File: src/rtl/awg_sweep_ctrl.sv
// Frequency-sweep sequencer for the AWG generators: steps state_freq from f_start
// towards f_stop with a programmable dwell, in single, repeat or up-down mode.
module awg_sweep_ctrl (
  input  logic        clk,
  input  logic        rst,
  input  logic        start,
  input  logic        stop,
  input  logic [1:0]  mode,
  input  logic [13:0] f_start,
  input  logic [13:0] f_stop,
  input  logic [13:0] f_step,
  input  logic [15:0] dwell,
  input  logic [7:0]  amp_in,
  input  logic [7:0]  phase_in,
  output logic        en,
  output logic [13:0] state_freq,
  output logic [7:0]  state_amp,
  output logic [7:0]  state_phase,
  output logic        busy,
  output logic        done,
  output logic        wrap
);

  localparam logic [0:0] ST_IDLE = 1'b0;
  localparam logic [0:0] ST_RUN  = 1'b1;

  localparam logic [1:0] MODE_REPEAT = 2'd1;
  localparam logic [1:0] MODE_UPDOWN = 2'd2;

  localparam logic DIR_UP   = 1'b0;
  localparam logic DIR_DOWN = 1'b1;

  logic [0:0]  state_q, state_d;
  logic [15:0] cnt_q, cnt_d;
  logic        dir_q, dir_d;

  logic [1:0]  mode_q, mode_d;
  logic [13:0] f_start_q, f_start_d;
  logic [13:0] f_stop_q, f_stop_d;
  logic [13:0] f_step_q, f_step_d;
  logic [15:0] dwell_q, dwell_d;

  logic        en_q, en_d;
  logic [13:0] state_freq_q, state_freq_d;
  logic [7:0]  state_amp_q, state_amp_d;
  logic [7:0]  state_phase_q, state_phase_d;
  logic        busy_q, busy_d;
  logic        done_q, done_d;
  logic        wrap_q, wrap_d;

  logic [15:0] dwell_last;
  logic        boundary;
  logic [14:0] up_sum;
  logic        up_ok;
  logic [13:0] dn_diff;
  logic        dn_ok;

  // The up sum is one bit wider so a step past 16383 is seen as beyond f_stop, not wrapped.
  always_comb begin
    dwell_last = (dwell_q == 16'd0) ? 16'd0 : (dwell_q - 16'd1);
    boundary   = (cnt_q == dwell_last);
    up_sum     = {1'b0, state_freq_q} + {1'b0, f_step_q};
    up_ok      = (up_sum <= {1'b0, f_stop_q});
    dn_diff    = state_freq_q - f_step_q;
    dn_ok      = (state_freq_q >= f_step_q) && (dn_diff >= f_start_q);
  end

  always_comb begin
    logic reload_ap;
    reload_ap     = 1'b0;
    state_d       = state_q;
    cnt_d         = cnt_q;
    dir_d         = dir_q;
    mode_d        = mode_q;
    f_start_d     = f_start_q;
    f_stop_d      = f_stop_q;
    f_step_d      = f_step_q;
    dwell_d       = dwell_q;
    en_d          = en_q;
    state_freq_d  = state_freq_q;
    state_amp_d   = state_amp_q;
    state_phase_d = state_phase_q;
    busy_d        = busy_q;
    done_d        = 1'b0;
    wrap_d        = 1'b0;

    case (state_q)
      ST_IDLE: begin
        if (start && !stop) begin
          mode_d        = mode;
          f_start_d     = f_start;
          f_stop_d      = f_stop;
          f_step_d      = f_step;
          dwell_d       = dwell;
          state_freq_d  = f_start;
          state_amp_d   = amp_in;
          state_phase_d = phase_in;
          en_d          = 1'b1;
          busy_d        = 1'b1;
          cnt_d         = 16'd0;
          dir_d         = DIR_UP;
          state_d       = ST_RUN;
        end
      end

      ST_RUN: begin
        if (stop) begin
          state_d = ST_IDLE;
          en_d    = 1'b0;
          busy_d  = 1'b0;
          cnt_d   = 16'd0;
        end else if (!boundary) begin
          cnt_d = cnt_q + 16'd1;
        end else begin
          cnt_d     = 16'd0;
          reload_ap = 1'b1;
          if (dir_q == DIR_UP) begin
            if (up_ok) begin
              state_freq_d = up_sum[13:0];
            end else begin
              case (mode_q)
                MODE_REPEAT: begin
                  state_freq_d = f_start_q;
                  wrap_d       = 1'b1;
                end
                MODE_UPDOWN: begin
                  dir_d = DIR_DOWN;
                  if (dn_ok) state_freq_d = dn_diff;
                end
                default: begin
                  state_d   = ST_IDLE;
                  en_d      = 1'b0;
                  busy_d    = 1'b0;
                  done_d    = 1'b1;
                  reload_ap = 1'b0;
                end
              endcase
            end
          end else begin
            // Bottom reversal of an up-down sweep: climb back up and flag the new period.
            if (!dn_ok) begin
              dir_d  = DIR_UP;
              wrap_d = 1'b1;
              if (up_ok) state_freq_d = up_sum[13:0];
            end else begin
              state_freq_d = dn_diff;
            end
          end
        end
      end

      default: begin
        state_d = ST_IDLE;
      end
    endcase

    if (reload_ap) begin
      state_amp_d   = amp_in;
      state_phase_d = phase_in;
    end
  end

  always_ff @(posedge clk or posedge rst) begin
    if (rst) begin
      state_q       <= ST_IDLE;
      cnt_q         <= 16'd0;
      dir_q         <= DIR_UP;
      mode_q        <= 2'd0;
      f_start_q     <= 14'd0;
      f_stop_q      <= 14'd0;
      f_step_q      <= 14'd0;
      dwell_q       <= 16'd0;
      en_q          <= 1'b0;
      state_freq_q  <= 14'd0;
      state_amp_q   <= 8'd0;
      state_phase_q <= 8'd0;
      busy_q        <= 1'b0;
      done_q        <= 1'b0;
      wrap_q        <= 1'b0;
    end else begin
      state_q       <= state_d;
      cnt_q         <= cnt_d;
      dir_q         <= dir_d;
      mode_q        <= mode_d;
      f_start_q     <= f_start_d;
      f_stop_q      <= f_stop_d;
      f_step_q      <= f_step_d;
      dwell_q       <= dwell_d;
      en_q          <= en_d;
      state_freq_q  <= state_freq_d;
      state_amp_q   <= state_amp_d;
      state_phase_q <= state_phase_d;
      busy_q        <= busy_d;
      done_q        <= done_d;
      wrap_q        <= wrap_d;
    end
  end

  assign en          = en_q;
  assign state_freq  = state_freq_q;
  assign state_amp   = state_amp_q;
  assign state_phase = state_phase_q;
  assign busy        = busy_q;
  assign done        = done_q;
  assign wrap        = wrap_q;

endmodule

File: config.mk
export PLATFORM = ihp-sg13g2
export DESIGN_NAME = awg_sweep_ctrl
export DESIGN_NICKNAME = d
export VERILOG_FILES = /design/src/rtl/awg_sweep_ctrl.sv
export SDC_FILE = /design/constraint.sdc
export NUM_CORES = 1
export LEC_CHECK = 0
export ABC_AREA = 1
export BUFFER_PORTS_ARGS = -buffer_cell sg13g2_buf_1
export CAP_MARGIN = 25
export CORE_MARGIN = 20
export CORE_UTILIZATION = 49
export CTS_CLUSTER_DIAMETER = 200
export DETAILED_ROUTE_END_ITERATION = 7
export PLACE_DENSITY = 0.71
export REMOVE_ABC_BUFFERS = 1
export SYNTH_ARGS = -nofsm -noshare
export SYNTH_HDL_FRONTEND = slang
export SYNTH_SLANG_ARGS = --single-unit
File: constraint.sdc
create_clock -name clk -period 7.51 [get_ports clk]
set_clock_uncertainty 0.2 [all_clocks]
set_input_delay 0.3755 -clock clk [delete_from_list [all_inputs] [get_ports clk]]
set_output_delay 0.3755 -clock clk [all_outputs]
set_load 0.005 [all_outputs]
# Yosys cells after proc, flatten, opt, wreduce, memory -nomap -nowiden

Index checks and enable logic that the tools add are counted.

Register bits after elaboration: 111
Input bits: 80
Word-level logic and storage cells: 106

Reductions and logical operators: 11
$lt $le $gt $ge: 3
Bitwise gates (word level): 1
Add/sub/neg operators: 4
Mux-type cells: 59
Equal/unequal tests: 14

Operators with widths:

| cell                                                  | number |
|---|---|
| two-way mux 14 bit                                    | 8 |
| two-way mux 16 bit                                    | 4 |
| case mux 14 bit (2 select lines)                      | 2 |
| two-way mux 8 bit                                     | 6 |
| two-way mux 1 bit                                     | 35 |
| case mux 16 bit (2 select lines)                      | 1 |
| greater-or-equal comparator 14 bit                    | 2 |
| adder 16 x 1 -> 16 bit, second input constant         | 1 |
| == test 16 bit                                        | 1 |
| zero test 16 bit                                      | 1 |
| subtractor 16 x 1 -> 16 bit, second input constant    | 1 |
| adder 14 x 14 -> 15 bit                               | 1 |
| <= comparator 15 x 14 -> 1 bit                        | 1 |
| subtractor 14 bit                                     | 1 |
| inequality test 3 bit, second input constant          | 3 |
| case mux 1 bit (2 select lines)                       | 3 |
| AND reduction 6 bit                                   | 1 |
| inequality test 5 x 1 -> 1 bit, second input constant | 1 |
| AND reduction 5 bit                                   | 1 |
| inequality test 2 x 1 -> 1 bit, second input constant | 2 |
| inequality test 2 bit, second input constant          | 2 |
| inequality test 4 x 2 -> 1 bit, second input constant | 1 |
| inequality test 4 bit, second input constant          | 1 |
| AND reduction 2 bit                                   | 2 |
| 9 further kinds                                       | 10 |

# Logic depth before layout (Yosys ltp)

Gate-level depths: netlist (run 1).

Depth in word-level cells: 10
Gate-level depth with buffers: 36
Mapped depth without buffers: 34

# Worst setup path before layout (run 1)

Ideal clock, no wire load.

Kind: flip-flop to flip-flop
Start point: reg dwell_q[0]
End point: reg state_amp_q[0], in the netlist state_amp[0]
Setup time: 0.122 ns
Arrival time: 2.304 ns
Stages on the path, launching flop included: 24
Path buffers: 3
Period minus slack after synthesis: 2.626 ns
Required time: 7.188 ns
Path slack: 4.884 ns
Cells stage by stage: dfrbpq_1 nor2_2 nand2_2 nor2_2 inv_2 nor2_2 nand2b_2 nor2_2 nand2_2 nor2_2 nand2_1 buf_2 nand2_1 xnor2_1 nor4_1 nand3_1 nor4_1 nand4_1 nand2b_1 nand2_2 nor2b_2 buf_8 buf_8 mux2_1

Cells in the longest elaborated chain, start to end: 8
Elaborated cells on any way between the ends: 11

RTL lines:

| what                                                                                  | line | source |
|---|---|---|
| from (decl)                                                                           | 41   | `logic [15:0] dwell_q, dwell_d;` |
| from (signal assigned)                                                                | 188  | `dwell_q <= dwell_d;` |
| subtractor 16 x 1 -> 16 bit / zero test 16 bit (equally long branches)                | 60   | `dwell_last = (dwell_q == 16'd0) ? 16'd0 : (dwell_q - 16'd1);` |
| two-way mux 16 bit (*)                                                                | 60   |  |
| == test 16 bit (*)                                                                    | 61   | `boundary = (cnt_q == dwell_last);` |
| two-way mux 1 bit (*)                                                                 | 112  | `end else if (!boundary) begin` |
| two-way mux 1 bit (*)                                                                 | 107  | `if (stop) begin` |
| two-way mux 1 bit (*)                                                                 | 87   | `case (state_q)` |
| inequality test 2 x 1 -> 1 bit (no line) / nonzero test 2 bit (equally long branches) | n/a  |  |
| AND reduction 2 bit (no line)                                                         | n/a  |  |
| to (signal assigned)                                                                  | 191  | `state_amp_q <= state_amp_d;` |
| to (decl)                                                                             | 45   | `logic [7:0] state_amp_q, state_amp_d;` |

Mark *: on every way between the ends. The rest lies on a longest branch, timed or not.
A chain may end at the register's enable or synchronous reset.

# Worst setup path after layout (run 1)

Start point: reg dwell_q[9]
End point: reg state_freq_q[9], in the netlist state_freq[9]

Cells in the longest elaborated chain, start to end: 5
Elaborated cells on any way between the ends: 6

RTL lines:

| what                                                                   | line | source |
|---|---|---|
| subtractor 16 x 1 -> 16 bit / zero test 16 bit (equally long branches) | 60   |  |
| two-way mux 16 bit (*)                                                 | 60   |  |
| == test 16 bit (*)                                                     | 61   |  |
| inequality test 2 x 1 -> 1 bit (no line) (*)                           | n/a  |  |
| AND reduction 6 bit (no line) (*)                                      | n/a  |  |
| to (signal assigned)                                                   | 190  | `state_freq_q <= state_freq_d;` |
| to (decl)                                                              | 44   | `logic [13:0] state_freq_q, state_freq_d;` |

Marks and branches as above.

==> run summary, run 1 <==
STA
--------------------------------------------------------------------------------------
Final hold violation count                                                           0
Fin Setup TNS                                                                     0 ns
Maximum clock frequency                                                      0.289 GHz
Final critical delay including setup and external delays                       3.46 ns
Setup-violating endpoint count in the final report                                   0
Number of max-fanout violations in the final report                                  1
Final worst path period share                                                    0.460
Transition at the pin with the smallest max-transition slack                  0.514 ns
Unrepaired setup endpoints after global routing                                     no
Worst Setup Slack, final                                                       4.05 ns
Relative max-transition margin                                                   0.795
Number of pins exceeding their max-slew limit in the final report                    0

SYNTH
--------------------------------------------------------------------------------------
Share of cell area taken by muxes after synthesis                               0.0618
Share of the synthesized area in compound gates (AO/OA/AOI/OAI)                 0.0821
Average cell area after synthesis                                             13.7 µm²
Dominant combinational cell family by area after synthesis                simple AND/OR/NAND/NOR gates
Biggest area consumer among synthesized cells                             sg13g2_dfrbpq_1
Share of synthesized cell area in and, or, nand and nor gates                    0.328
Distinct cell type count after synthesis                                            32
Xor/xnor cell area share of the yosys netlist                                   0.0348
Total of flip-flops plus latches after synthesis                                   111
Biggest area contributors in the synthesized netlist                      sg13g2_dfrbpq_1 42%, sg13g2_nand2_1 10%, sg13g2_nand3_1 6.2%
Warnings, synthesis                                                                  1
Sequential share of the synthesized area                                         0.421
Area share of the largest cell type after synthesis                              0.421
Post-synthesis cell area                                                    0.0129 mm²
Instance count of the mapped netlist                                               945

ROUTE
--------------------------------------------------------------------------------------
DRT iter0 DRCs                                                                     230
DRT Wirelength                                                               26,000 µm
Per-cell via count in the routed design                                           5.79
Detail Route Antenna Nets                                                            0
DRC violation count after routing                                                    0
Total number of vias                                                             6,349
Wire per inst                                                                  23.7 µm
Number of detailed-route iterations in the first pass                                4

CTS
--------------------------------------------------------------------------------------
CTS tree                                                                          done
Hold-fix buffer count after cts                                                      0
Post-CTS sizing                                                                      0
Root buffer selected by CTS                                               sg13g2_buf_8
Number of CTS-inserted buffers                                                      17
Clock slew at the register clock pins of the worst setup and hold paths        0.03 ns
Clock latency of the later-clocked register in the worst-skew pair             0.30 ns
Number of levels in the clock H-tree                                                 4
Number of setup buffers added after CTS                                              0
Count of clock tree sinks                                                          111
Maximum clock insertion buffer count                                                 2

HOLD PATH
--------------------------------------------------------------------------------------
Class of the tightest hold or removal check                                     in2reg
Hold wc startpoint                                                          f_stop[11]
Hold Crit Depth                                                                      3
Hold Path End                                                             f_stop_q[11]

FLOORPLANNING
--------------------------------------------------------------------------------------
Core area                                                                   0.0258 mm²
Die Outline Area                                                            0.0410 mm²
Vertical die dimension                                                          202 µm
Effective utilization at floorplan                                               0.502
Die X-Extent                                                                    202 µm
Number of tap instances                                                              0
Total number of placement rows                                                      42
IO Pins                                                                            114

PLACE
--------------------------------------------------------------------------------------
Routability Congestion                                                           0.548
Placement-stage cell area                                                   0.0138 mm²
Hpwl dp                                                                      21,200 µm
Worst setup slack after placement                                              4.06 ns
Number of port buffers                                                             113

SETUP PATH
--------------------------------------------------------------------------------------
Capturing point of the worst reg2reg path                                 state_freq[9]
Reg2reg path depth                                                                  18
Worst setup SP type                                                          flip-flop
CP arrival                                                                     3.44 ns
Worst reg2reg startpoint                                                    dwell_q[9]
Top fanout value on the critical path                                                8
Worst Setup Path Type                                                          reg2reg
Flop2flop setup slack                                                          4.05 ns
Required @ worst endpoint                                                      7.49 ns
Endpoint kind of the worst setup timing path                                 flip-flop

FINAL LAYOUT
--------------------------------------------------------------------------------------
Layout overhead on the synthesized area                                          12.4%
Final design area excluding fillers                                         0.0145 mm²
Number of nets in the final layout                                               1,178
Fraction of final layout cells with drive strength greater than 1               0.0684
Antenna diodes                                                                       0

OUTCOME
--------------------------------------------------------------------------------------
Result of the run                                                         complete, but fails checks
Violations in the final reports                                           fanout limit

GRT
--------------------------------------------------------------------------------------
Maximum number of pins on one net before global-route repair                        17
Antenna violations before repair                                                     0
Leftover overflow at the end of global routing                                       0
Overall fraction of global-route tracks in use                                  0.0843
Wire length of the first global-routing pass                                 40,700 µm
Number of global-route vias before repair                                        6,399

RUN
--------------------------------------------------------------------------------------
Max-cap violations                                                                   0

PWR
--------------------------------------------------------------------------------------
VDD IR-drop max                                                                6820 µV
Total leakage power                                                             765 nW
Power density over the cells                                                174 mW/mm²

==> worst max-delay path by stage <==
stage	slack (ns)	end	start	cells past startpoint
2_1_floorplan	3.36	state_freq[10]	state_q	7
3_3_place_gp	4.18	state_freq[9]	dwell_q[0]	24
3_5_place_dp	4.06	state_freq[8]	dwell_q[0]	24
4_1_cts	4.03	state_freq[8]	dwell_q[0]	24
5_1_grt	3.73	state_freq[8]	dwell_q[0]	24
6_report	4.05	state_freq[9]	dwell_q[9]	18
==> state kept, by name (all words and copies together), names as in the netlist <==
register	flops
done	1
dwell_q	16
f_step_q	14
cnt_q	16
busy	1
wrap	1
state_freq	14
f_stop_q	14
state_amp	8
dir_q	1
state_q	1
state_phase	8
mode_q	2
f_start_q	14
==> worst max-delay path, stage by stage, from the launching register on <==
cell	delay, ns
sg13g2_dfrbpq_1	0.22
sg13g2_nor4_1	0.17
sg13g2_inv_1	0.06
sg13g2_nor4_1	0.41
sg13g2_nand2_1	0.26
sg13g2_buf_1	0.18
sg13g2_o21ai_1	0.07
sg13g2_xnor2_1	0.08
sg13g2_nor3_1	0.11
sg13g2_nand3_1	0.10
sg13g2_nor4_1	0.18
sg13g2_nand4_1	0.22
sg13g2_nand2b_1	0.17
sg13g2_nand2_2	0.06
sg13g2_nor2b_2	0.23
sg13g2_nand2_2	0.23
sg13g2_buf_1	0.22
sg13g2_nor2b_1	0.09
sg13g2_a21oi_1	0.07
==> cells by family after synthesis <==
kind of cell,Yosys count
AND/OR/NAND/NOR,506
buffers and inverters,138
AO/OA/AOI/OAI,115
flip-flops,111
multiplexers,44
XOR/XNOR,31
==> metal layers <==
metal,track usage,up-vias,routed length (µm)
Metal5,0,-,0
Metal4,0.00118,0,719
Metal3,0.136,114,11400
Metal2,0.207,2803,13800
Metal1,-,3432,-
==> layout by cell type (no fill, tap or decap), drive strengths merged <==
cell | Yosys | layout
nand2 | 214 | 214
buf | 32 | 185
dfrbpq | 111 | 111
nor2 | 111 | 111
inv | 104 | 105
nand3 | 89 | 89
a21oi | 75 | 75
mux2 | 44 | 44
nand2b | 36 | 36
o21ai | 34 | 34
xnor2 | 25 | 25
nor2b | 22 | 22
nor3 | 18 | 18
xor2 | 6 | 6
a22oi | 5 | 5
and2 | 4 | 4
nor4 | 4 | 4
nand3b | 4 | 4
nand4 | 3 | 3
a21o | 1 | 1
and3 | 1 | 1
==> report_power, final <==
group | switching, W | internal [W]
combinational | 0.000601 | 0.000386
clock | 0.000167 | 0.000319
sequential | 0.0000858 | 0.000975
total | 0.000854 | 0.00168
==> Yosys cell counts, drive strengths merged <==
library cell  instances
a21oi                75
xor2                  6
nand3b                4
xnor2                25
nor2b                22
a22oi                 5
buf                  32
nand4                 3
nand3                89
nor2                111
nand2               214
and2                  4
nor3                 18
dfrbpq              111
mux2                 44
inv                 104
o21ai                34
dlygate4sd2           2
nand2b               36
a21o                  1
and3                  1
nor4                  4
==> cell type report <==
class	instances	area (µm²)
fillers	1506	11200
multi-input cells	696	6540
flip-flops and latches	111	5440
repair buffers	168	1220
clock buffers	17	749
inverters	104	573
clock inverters	1	5.44
==> per-stage QoR <==
stage / hold WS [ns] / util / total power [W] / instances
floorplan: 0.0717 / - / 0.00177 / 911
global placement: 0.0889 / 0.535 / 0.00204 / 1079
detailed placement: 0.0909 / 0.535 / 0.00205 / 1079
CTS: 0.0152 / 0.564 / 0.00255 / 1097
global route: 0.0289 / 0.564 / 0.00270 / 1097
finish: 0.0482 / 0.564 / 0.00253 / 1097
(Power assumes the default switching activity.)
==> run 2: changes to the inputs <==
- ABC_AREA: 1 -> 0
- PLACE_DENSITY: 0.71 -> 0.72
- clock period: 7.51 -> 3.15 ns (I/O delays scaled with it)
==> run 2 against run 1 <==
Against the previous run: the run ends with fanout limit, setup timing unresolved; sequential power rose by 140%; design area rose by 37%; global-route usage rose by 2.1 points; fmax rose by 2.4%; synthesized area rose by 20%; clock-buffer cell count did not move; power rose to 3.4 times the previous value; largest cell class unchanged.
==> run summary, run 2 <==
OUTCOME
--------------------------------------------------------------------------------------
Result of the run                                                         complete, but fails checks
Violations in the final reports                                           fanout limit, setup timing

SETUP PATH
--------------------------------------------------------------------------------------
Worst reg2reg startpoint                                                  state_freq[0]
Capturing instance or port of the critical path                           state_amp[3]
Cell breakdown of the critical path                                       a21o_1, buf_2, and3_2, nor4_2, nor4_2, o21ai_1, buf_1, nand3_1, nand2_2, nand4_1, buf_1, o21ai_1, and4_2, a21oi_2, nor4_2, buf_2, buf_2, nand3_1, and3_2, buf_4, buf_8, mux2_1
Crit-path max cell delay                                                       0.28 ns   -0.13 ns
CP arrival                                                                     3.36 ns   -0.08 ns
Reg2reg path depth                                                                  22   +4
Endpoint kind of the worst setup timing path                                 flip-flop
Required @ worst endpoint                                                      3.13 ns   -4.36 ns
Worst Setup Path Type                                                          reg2reg
Worst setup SP type                                                          flip-flop
Origin of the worst setup path                                            state_freq[0]
Slowest CP cell                                                           sg13g2_nor4_2
Top fanout value on the critical path                                                8   unchanged
Capturing point of the worst reg2reg path                                 state_amp[3]
Flop2flop setup slack                                                         -0.23 ns   -4.28 ns

STA
--------------------------------------------------------------------------------------
Number of pins exceeding their max-slew limit in the final report                    0   unchanged
Final worst path period share                                                     1.07   +0.611
Unrepaired setup endpoints after global routing                                    yes
Worst Setup Slack, final                                                     -0.225 ns   -4.28 ns
Relative max-transition margin                                                   0.855   +0.0598
Final hold violation count                                                           0   unchanged
Final critical delay including setup and external delays                       3.38 ns   -0.0815 ns
Number of max-fanout violations in the final report                                  1   unchanged
Transition at the pin with the smallest max-transition slack                  0.364 ns   -0.150 ns
Setup-violating endpoint count in the final report                                  33   +33
Maximum clock frequency                                                      0.296 GHz   +2.4%

FINAL LAYOUT
--------------------------------------------------------------------------------------
Layout overhead on the synthesized area                                          29.0%
Fraction of final layout cells with drive strength greater than 1               0.0855   +0.0172
Commonest non-fill, non-tap cell in the layout                            sg13g2_buf_1
Fill cell total of the finished layout                                           1,570   +4.2%
Antenna diodes                                                                       0   unchanged
Number of non-filler instances in the completed layout                           1,485   +35%
Highest-count cells in the layout ignoring fill and taps                  328 x sg13g2_buf_1, 112 x sg13g2_o21ai_1, 105 x sg13g2_dfrbpq_1, 103 x sg13g2_nand2_1, 85 x sg13g2_nor2_1
Registers with the highest flip-flop counts                               cnt_q: 16 flops, dwell_q: 16 flops
Number of nets in the final layout                                               1,566   +33%

SYNTH
--------------------------------------------------------------------------------------
Sequential share of the synthesized area                                         0.351   -0.0695
Commonest cells in the synthesized netlist                                112 x sg13g2_o21ai_1, 111 x sg13g2_dfrbpq_1, 104 x sg13g2_nand2_1
Average cell area after synthesis                                             14.1 µm²   +3.3%
Biggest area consumer among synthesized cells                             sg13g2_dfrbpq_1
Area share of the largest cell type after synthesis                              0.351   -0.0695
Total of flip-flops plus latches after synthesis                                   111   unchanged
Top FF cell, synth                                                        sg13g2_dfrbpq_1
Biggest area contributors in the synthesized netlist                      sg13g2_dfrbpq_1 35%, sg13g2_mux2_1 8.8%, sg13g2_o21ai_1 6.6%
Distinct cell type count after synthesis                                            36   +13%
Warnings, synthesis                                                                  1   unchanged
Post-synthesis cell area                                                    0.0155 mm²   +20%
Most common cell in the synthesized netlist                               sg13g2_o21ai_1
Instance count of the mapped netlist                                             1,096   +16%

GRT
--------------------------------------------------------------------------------------
Overall fraction of global-route tracks in use                                   0.105   +0.0208
Wire length of the first global-routing pass                                 59,100 µm   +45%
Antenna violations before repair                                                     0   unchanged
Maximum number of pins on one net before global-route repair                        17   unchanged
Leftover overflow at the end of global routing                                       0   unchanged
Number of global-route vias before repair                                        9,186   +44%

PWR
--------------------------------------------------------------------------------------
Sw Ratio                                                                         0.371   +0.0345
Total leakage power                                                             822 nW   +7.5%
Share of power burned in the clock network                                       0.138   -0.054
Internal power of the cells                                                  0.00537 W   +220%
Power density over the cells                                                428 mW/mm²   +150%
NetSw                                                                        0.00317 W   +270%
Combinational group share of total power                                         0.564   +0.175
Sequential share of power                                                        0.298   -0.121
VDD IR-drop max                                                              10,600 µV   +55%

FLOORPLANNING
--------------------------------------------------------------------------------------
Core area                                                                   0.0309 mm²   +20%
IO Pins                                                                            114   unchanged
Number of tap instances                                                              0   unchanged
Die X-Extent                                                                    218 µm   +7.6%
Total number of placement rows                                                      46   +9.5%
Die Outline Area                                                            0.0474 mm²   +16%
Vertical die dimension                                                          218 µm   +7.6%
Effective utilization at floorplan                                               0.501   about the same

ROUTE
--------------------------------------------------------------------------------------
Number of detailed-route iterations in the first pass                                5   +1
DRT Wirelength                                                               38,300 µm   +47%
Total number of vias                                                             9,319   +47%
Per-cell via count in the routed design                                           6.28   +8.4%
Wire per inst                                                                  25.8 µm   +8.8%
DRC violation count after routing                                                    0   unchanged
DRT iter0 DRCs                                                                     653   +180%
Detail Route Antenna Nets                                                            0   unchanged

PLACE
--------------------------------------------------------------------------------------
Hpwl dp                                                                      28,400 µm   +34%
Number of port buffers                                                             113   unchanged
Worst setup slack after placement                                            -0.194 ns   -4.26 ns
Total instance count after detailed placement                                    1,327   +23%
Routability Congestion                                                           0.561   +2.3%

CTS
--------------------------------------------------------------------------------------
Maximum clock insertion buffer count                                                 2   unchanged
CTS tree                                                                          done
Number of CTS-inserted buffers                                                      17   unchanged
Clock latency of the later-clocked register in the worst-skew pair             0.30 ns   about the same
Root buffer selected by CTS                                               sg13g2_buf_8
Clock slew at the register clock pins of the worst setup and hold paths        0.03 ns   about the same
Count of clock tree sinks                                                          111   unchanged
Number of levels in the clock H-tree                                                 4   unchanged

RUN
--------------------------------------------------------------------------------------
Max-cap violations                                                                   0   unchanged

HOLD PATH
--------------------------------------------------------------------------------------
Class of the tightest hold or removal check                                    reg2reg

[run 2: cell count changes after synthesis, moves of 20 or more]
cell and delta:
sg13g2_nand2_1 -81, sg13g2_o21ai_1 +78, sg13g2_inv_1 -50, sg13g2_buf_1 +47
sg13g2_nand3_1 -39, sg13g2_nor3_1 +32, sg13g2_mux2_1 +31, sg13g2_nand2_2 -27
sg13g2_a22oi_1 +26, sg13g2_a221oi_1 +21, sg13g2_xor2_1 +21, sg13g2_a21o_1 +20
[run 2: layer usage]
metal	vias up	global-route usage	wire length (µm)
Metal1	4698	-	-
Metal2	4249	0.256	18900
Metal3	370	0.172	17500
Metal5	-	0	4
Metal4	2	0.000833	1920
[run 2: cell families after synthesis]
logic type	after synthesis	share of synthesized area
and+or+nand+nor	457	0.265
AOI/OAI and AO/OA	248	0.162
buffers and inverters	147	0.0792
DFF	111	0.351
muxes	75	0.0879
xor gates and xnor gates	58	0.0544
[run 2: layout make-up]
class	instances	area, µm²	share of cell area
clock buffer	17	749	0.0375
clock inverter	1	5.44	0.000273
inverter	50	272	0.0136
multi-input combinational	838	8990	0.450
sequential	111	5450	0.273
timing repair buffer	468	4510	0.226
[run 2: power groups by stage]
stage          combinational (W)  sequential [W]  clock, W
2_1_floorplan            0.00239         0.00255         0
3_3_place_gp             0.00396         0.00254         0
3_5_place_dp             0.00402         0.00255         0
4_1_cts                  0.00444         0.00254   0.00120
5_1_grt                  0.00522         0.00258   0.00124
6_report                 0.00482         0.00255   0.00118
[run 2: critical path: cells and delay by family, from the launching register on]
family	cells	cell delay, ns
DFF	1	0.19
AOI/OAI and AO/OA	4	0.50
muxes	1	0.13
buffers and inverters	7	0.75
and+or+nand+nor	10	1.49
[run 2: repair_timing]
action,in CTS,in global routing
setup buffers,40,24
resized for setup,42,27
endpoints found under the hold margin,88,0
hold buffers,79,0
setup endpoints to repair,32,39
pin swaps,49,33
[run 2: through the flow]
| stage | hold WS, ns | total power (W) | instance area, µm² | utilization | TNS [ns] |
|---|---|---|---|---|---|
| final | 0.118 | 0.00854 | 20000 | 0.647 | -5.77 |
| after global routing | 0.123 | 0.00904 | 20000 | 0.647 | -10.19 |
| after CTS | 0.118 | 0.00818 | 19600 | 0.635 | 0 |
| after detailed placement | 0.0956 | 0.00656 | 17100 | 0.553 | -4.56 |
| after global placement | 0.105 | 0.00650 | 17100 | 0.553 | -3.65 |
| after floorplan | 0.0162 | 0.00494 | 14500 | - | -1.15 |
[run 2: how the worst min path moves through the flow]
stage                            start           end  slack [ns]  depth (start not counted)
after floorplan                   stop       state_q        0.02                          1
after global placement           dir_q          done        0.10                          1
after detailed placement      cnt_q[3]      cnt_q[3]         0.1                          2
after CTS                 state_amp[0]  state_amp[0]        0.12                          1
after global routing      state_amp[0]  state_amp[0]        0.12                          1
final                     state_amp[0]  state_amp[0]        0.12                          1
==> run 3: changes to the inputs <==
- CTS_BUF_LIST: unset -> sg13g2_buf_16
- GPL_TIMING_DRIVEN: unset -> 1
==> run 3 against run 2 <==
Against the previous run: the flow still finishes with violations (fanout limit, setup timing); fmax hardly changed; design area is 0.20% lower; die area stayed put; combinational power hardly changed; utilization is 0.13 points lower; hold slack worse by 0.037 ns; sequential power hardly changed; routed wire length is 0.10% higher; largest cell class unchanged; register-to-register slack hardly changed.
==> run summary, run 3 (synthesis results as in run 2) <==
CTS
--------------------------------------------------------------------------------------
Count of clock tree sinks                                                          111   unchanged
Root buffer selected by CTS                                               sg13g2_buf_16
Number of CTS-inserted buffers                                                      17   unchanged
Maximum clock insertion buffer count                                                 2   unchanged
Clock slew at the register clock pins of the worst setup and hold paths        0.03 ns   about the same
Clock latency of the later-clocked register in the worst-skew pair             0.22 ns   -0.08 ns
Number of levels in the clock H-tree                                                 4   unchanged
CTS tree                                                                          done

FINAL LAYOUT
--------------------------------------------------------------------------------------
Fraction of final layout cells with drive strength greater than 1               0.0853   -0.000272
Fill cell total of the finished layout                                           1,578   +0.51%
Commonest non-fill, non-tap cell in the layout                            sg13g2_buf_1
Antenna diodes                                                                       0   unchanged
Final cell utilization of the core                                               0.645   -0.00129
Area of combinational cells with multiple inputs                           0.00899 mm²   unchanged
Highest-count cells in the layout ignoring fill and taps                  323 x sg13g2_buf_1, 112 x sg13g2_o21ai_1, 105 x sg13g2_dfrbpq_1, 103 x sg13g2_nand2_1, 85 x sg13g2_nor2_1
Number of non-filler instances in the completed layout                           1,478   -0.47%
Layout overhead on the synthesized area                                          28.7%
Registers with the highest flip-flop counts                               cnt_q: 16 flops, dwell_q: 16 flops
Number of nets in the final layout                                               1,559   -0.45%
Register Area                                                              0.00545 mm²   unchanged

RUN
--------------------------------------------------------------------------------------
Max-cap violations                                                                   0   unchanged

SETUP PATH
--------------------------------------------------------------------------------------
Endpoint kind of the worst setup timing path                                 flip-flop
Crit-path max cell delay                                                       0.30 ns   +0.02 ns
Required @ worst endpoint                                                      3.02 ns   -0.11 ns
Critical path buffer and inverter count                                              6   -1
Worst Setup Path Type                                                          reg2reg
Worst setup SP type                                                          flip-flop
Slowest CP cell                                                           sg13g2_nor4_2
CP dominant cell by count                                                 sg13g2_nor4_2
CP arrival                                                                     3.25 ns   -0.11 ns
Top fanout value on the critical path                                                4   -4
Critical path's top delay family                                          simple AND/OR/NAND/NOR gates
Cell breakdown of the critical path                                       and3_1, buf_2, and2_2, nor4_2, nor4_2, o21ai_1, buf_1, nand3_1, nand2_2, nand4_1, buf_1, o21ai_1, and4_2, a21oi_2, nor4_2, buf_2, a21oi_2, buf_8, nor4_2, buf_2, nor3_2, a22oi_1

STA
--------------------------------------------------------------------------------------
Transition at the pin with the smallest max-transition slack                  0.363 ns   -0.000940 ns
Relative max-transition margin                                                   0.855   about the same
Unrepaired setup endpoints after global routing                                    yes
Worst Setup Slack, final                                                     -0.224 ns   +0.000946 ns
Final critical delay including setup and external delays                       3.37 ns   -0.000946 ns
Final worst path period share                                                     1.07   about the same
Fin Setup TNS                                                                 -5.39 ns   +0.376 ns
Number of pins exceeding their max-slew limit in the final report                    0   unchanged
Number of max-fanout violations in the final report                                  1   unchanged
Maximum clock frequency                                                      0.296 GHz   about the same
Final hold violation count                                                           0   unchanged
Setup-violating endpoint count in the final report                                  33   unchanged
Post-route worst hold slack                                                  0.0808 ns   -0.0371 ns

PLACE
--------------------------------------------------------------------------------------
Worst setup slack after placement                                            -0.194 ns   unchanged
Total instance count after detailed placement                                    1,327   unchanged
Routability Congestion                                                           0.561   unchanged
Hpwl dp                                                                      28,400 µm   unchanged
Number of port buffers                                                             113   unchanged

HOLD PATH
--------------------------------------------------------------------------------------
Class of the tightest hold or removal check                                   in2async

PWR
--------------------------------------------------------------------------------------
Internal power of the cells                                                  0.00537 W   about the same
Sequential share of power                                                        0.299   about the same
VDD IR-drop max                                                              10,700 µV   +0.92%
NetSw                                                                        0.00317 W   about the same
Power density over the cells                                                429 mW/mm²   +0.17%
Total leakage power                                                             822 nW   about the same
Combinational group share of total power                                         0.561   -0.003
Share of power burned in the clock network                                       0.140   +0.002
Sw Ratio                                                                         0.371   about the same

ROUTE
--------------------------------------------------------------------------------------
Routed length on Metal2                                                      18,900 µm   +0.44%
Number of detailed-route iterations in the first pass                                5   unchanged
Highest Signal Layer                                                            Metal5
Detail Route Antenna Nets                                                            0   unchanged
Detail Route Metal3 WL                                                       17,400 µm   -0.23%
Routed Metal4 length                                                           1920 µm   -0.31%
DRT iter0 DRCs                                                                     615   -5.8%
Total number of vias                                                             9,296   -0.25%
Per-cell via count in the routed design                                           6.29   +0.23%
DRT Wirelength                                                               38,300 µm   +0.10%
DRC violation count after routing                                                    0   unchanged
Wire per inst                                                                  25.9 µm   +0.58%

GRT
--------------------------------------------------------------------------------------
Overall fraction of global-route tracks in use                                   0.105   about the same
Maximum number of pins on one net before global-route repair                        17   unchanged
Leftover overflow at the end of global routing                                       0   unchanged
Wire length of the first global-routing pass                                 59,100 µm   about the same
Number of global-route vias before repair                                        9,182   -0.044%
Antenna violations before repair                                                     0   unchanged

FLOORPLANNING
--------------------------------------------------------------------------------------
IO Pins                                                                            114   unchanged
Die X-Extent                                                                    218 µm   unchanged
Die Outline Area                                                            0.0474 mm²   unchanged
Core area                                                                   0.0309 mm²   unchanged
Number of tap instances                                                              0   unchanged
Effective utilization at floorplan                                               0.501   unchanged
Total number of placement rows                                                      46   unchanged
Vertical die dimension                                                          218 µm   unchanged

OUTCOME
--------------------------------------------------------------------------------------
Result of the run                                                         complete, but fails checks
Violations in the final reports                                           fanout limit, setup timing

==> run 3: changes by cell type in the layout (fill, tap and decap cells not counted) <==
cell,delta
sg13g2_buf_1,-5
sg13g2_buf_8,-1
sg13g2_dlygate4sd3_1,-1
sg13g2_and4_2,-1
sg13g2_buf_16,+1
sg13g2_and4_1,+1
sg13g2_buf_2,-1
sg13g2_a21o_2,+1
sg13g2_a21o_1,-1
==> run 3: metal layers <==
| metal | GRT usage | vias to the layer above |
|---|---|---|
| Metal5 | 0 | - |
| Metal4 | 0.00130 | 2 |
| Metal3 | 0.172 | 361 |
| Metal2 | 0.256 | 4252 |
| Metal1 | - | 4681 |
==> run 3: path summary, 6_finish.rpt <==
check,from,end,slack [ns],depth (start not counted)
setup / recovery,state_freq[1],state_freq[5],-0.22,22
hold / removal,rst,dwell_q[12],0.08,2
setup reg to reg,state_freq[1],state_freq[5],-0.22,22
hold reg to reg,state_amp[0],state_amp[0],0.12,1
max in group asynchronous,rst,f_start_q[5],1.92,5
min in group clk,state_amp[0],state_amp[0],0.12,1
==> run 3: power groups by stage <==
stage	combinational (W)	sequential (W)	clock (W)
3_5_place_dp	0.00402	0.00255	0
3_3_place_gp	0.00396	0.00254	0
2_1_floorplan	0.00239	0.00255	0
5_1_grt	0.00519	0.00258	0.00126
6_report	0.00479	0.00255	0.00120
4_1_cts	0.00445	0.00254	0.00121
==> run 3: worst reg2reg max path: stages (launching register included) <==
cell	delay, ns
sg13g2_dfrbpq_2	0.19
sg13g2_and3_1	0.11
sg13g2_buf_2	0.09
sg13g2_and2_2	0.10
sg13g2_nor4_2	0.30
sg13g2_nor4_2	0.12
sg13g2_o21ai_1	0.18
sg13g2_buf_1	0.12
sg13g2_nand3_1	0.12
sg13g2_nand2_2	0.06
sg13g2_nand4_1	0.13
sg13g2_buf_1	0.10
sg13g2_o21ai_1	0.08
sg13g2_and4_2	0.25
sg13g2_a21oi_2	0.08
sg13g2_nor4_2	0.16
sg13g2_buf_2	0.13
sg13g2_a21oi_2	0.09
sg13g2_buf_8	0.10
sg13g2_nor4_2	0.19
sg13g2_buf_2	0.16
sg13g2_nor3_2	0.05
sg13g2_a22oi_1	0.11
==> run 3: per-stage QoR <==
| stage | area [µm²] | total power [W] |
|---|---|---|
| floorplan | 14500 | 0.00494 |
| global placement | 17100 | 0.00650 |
| detailed placement | 17100 | 0.00656 |
| CTS | 19600 | 0.00820 |
| global route | 19900 | 0.00903 |
| finish | 19900 | 0.00854 |
==> run 3: what timing repair did <==
item,CTS,global route
setup endpoints to repair,32,40
endpoints found under the hold margin,78,0
setup buffers,41,18
pin swaps,50,33
hold buffers,78,0
resized for setup,42,27
==> run 3: layout make-up <==
class | instances | area share
flip-flops and latches | 111 | 0.273
multi-input cells | 838 | 0.451
clock inverters | 1 | 0.000273
repair buffers | 461 | 0.223
clock buffers | 17 | 0.0387
inverters | 50 | 0.0137
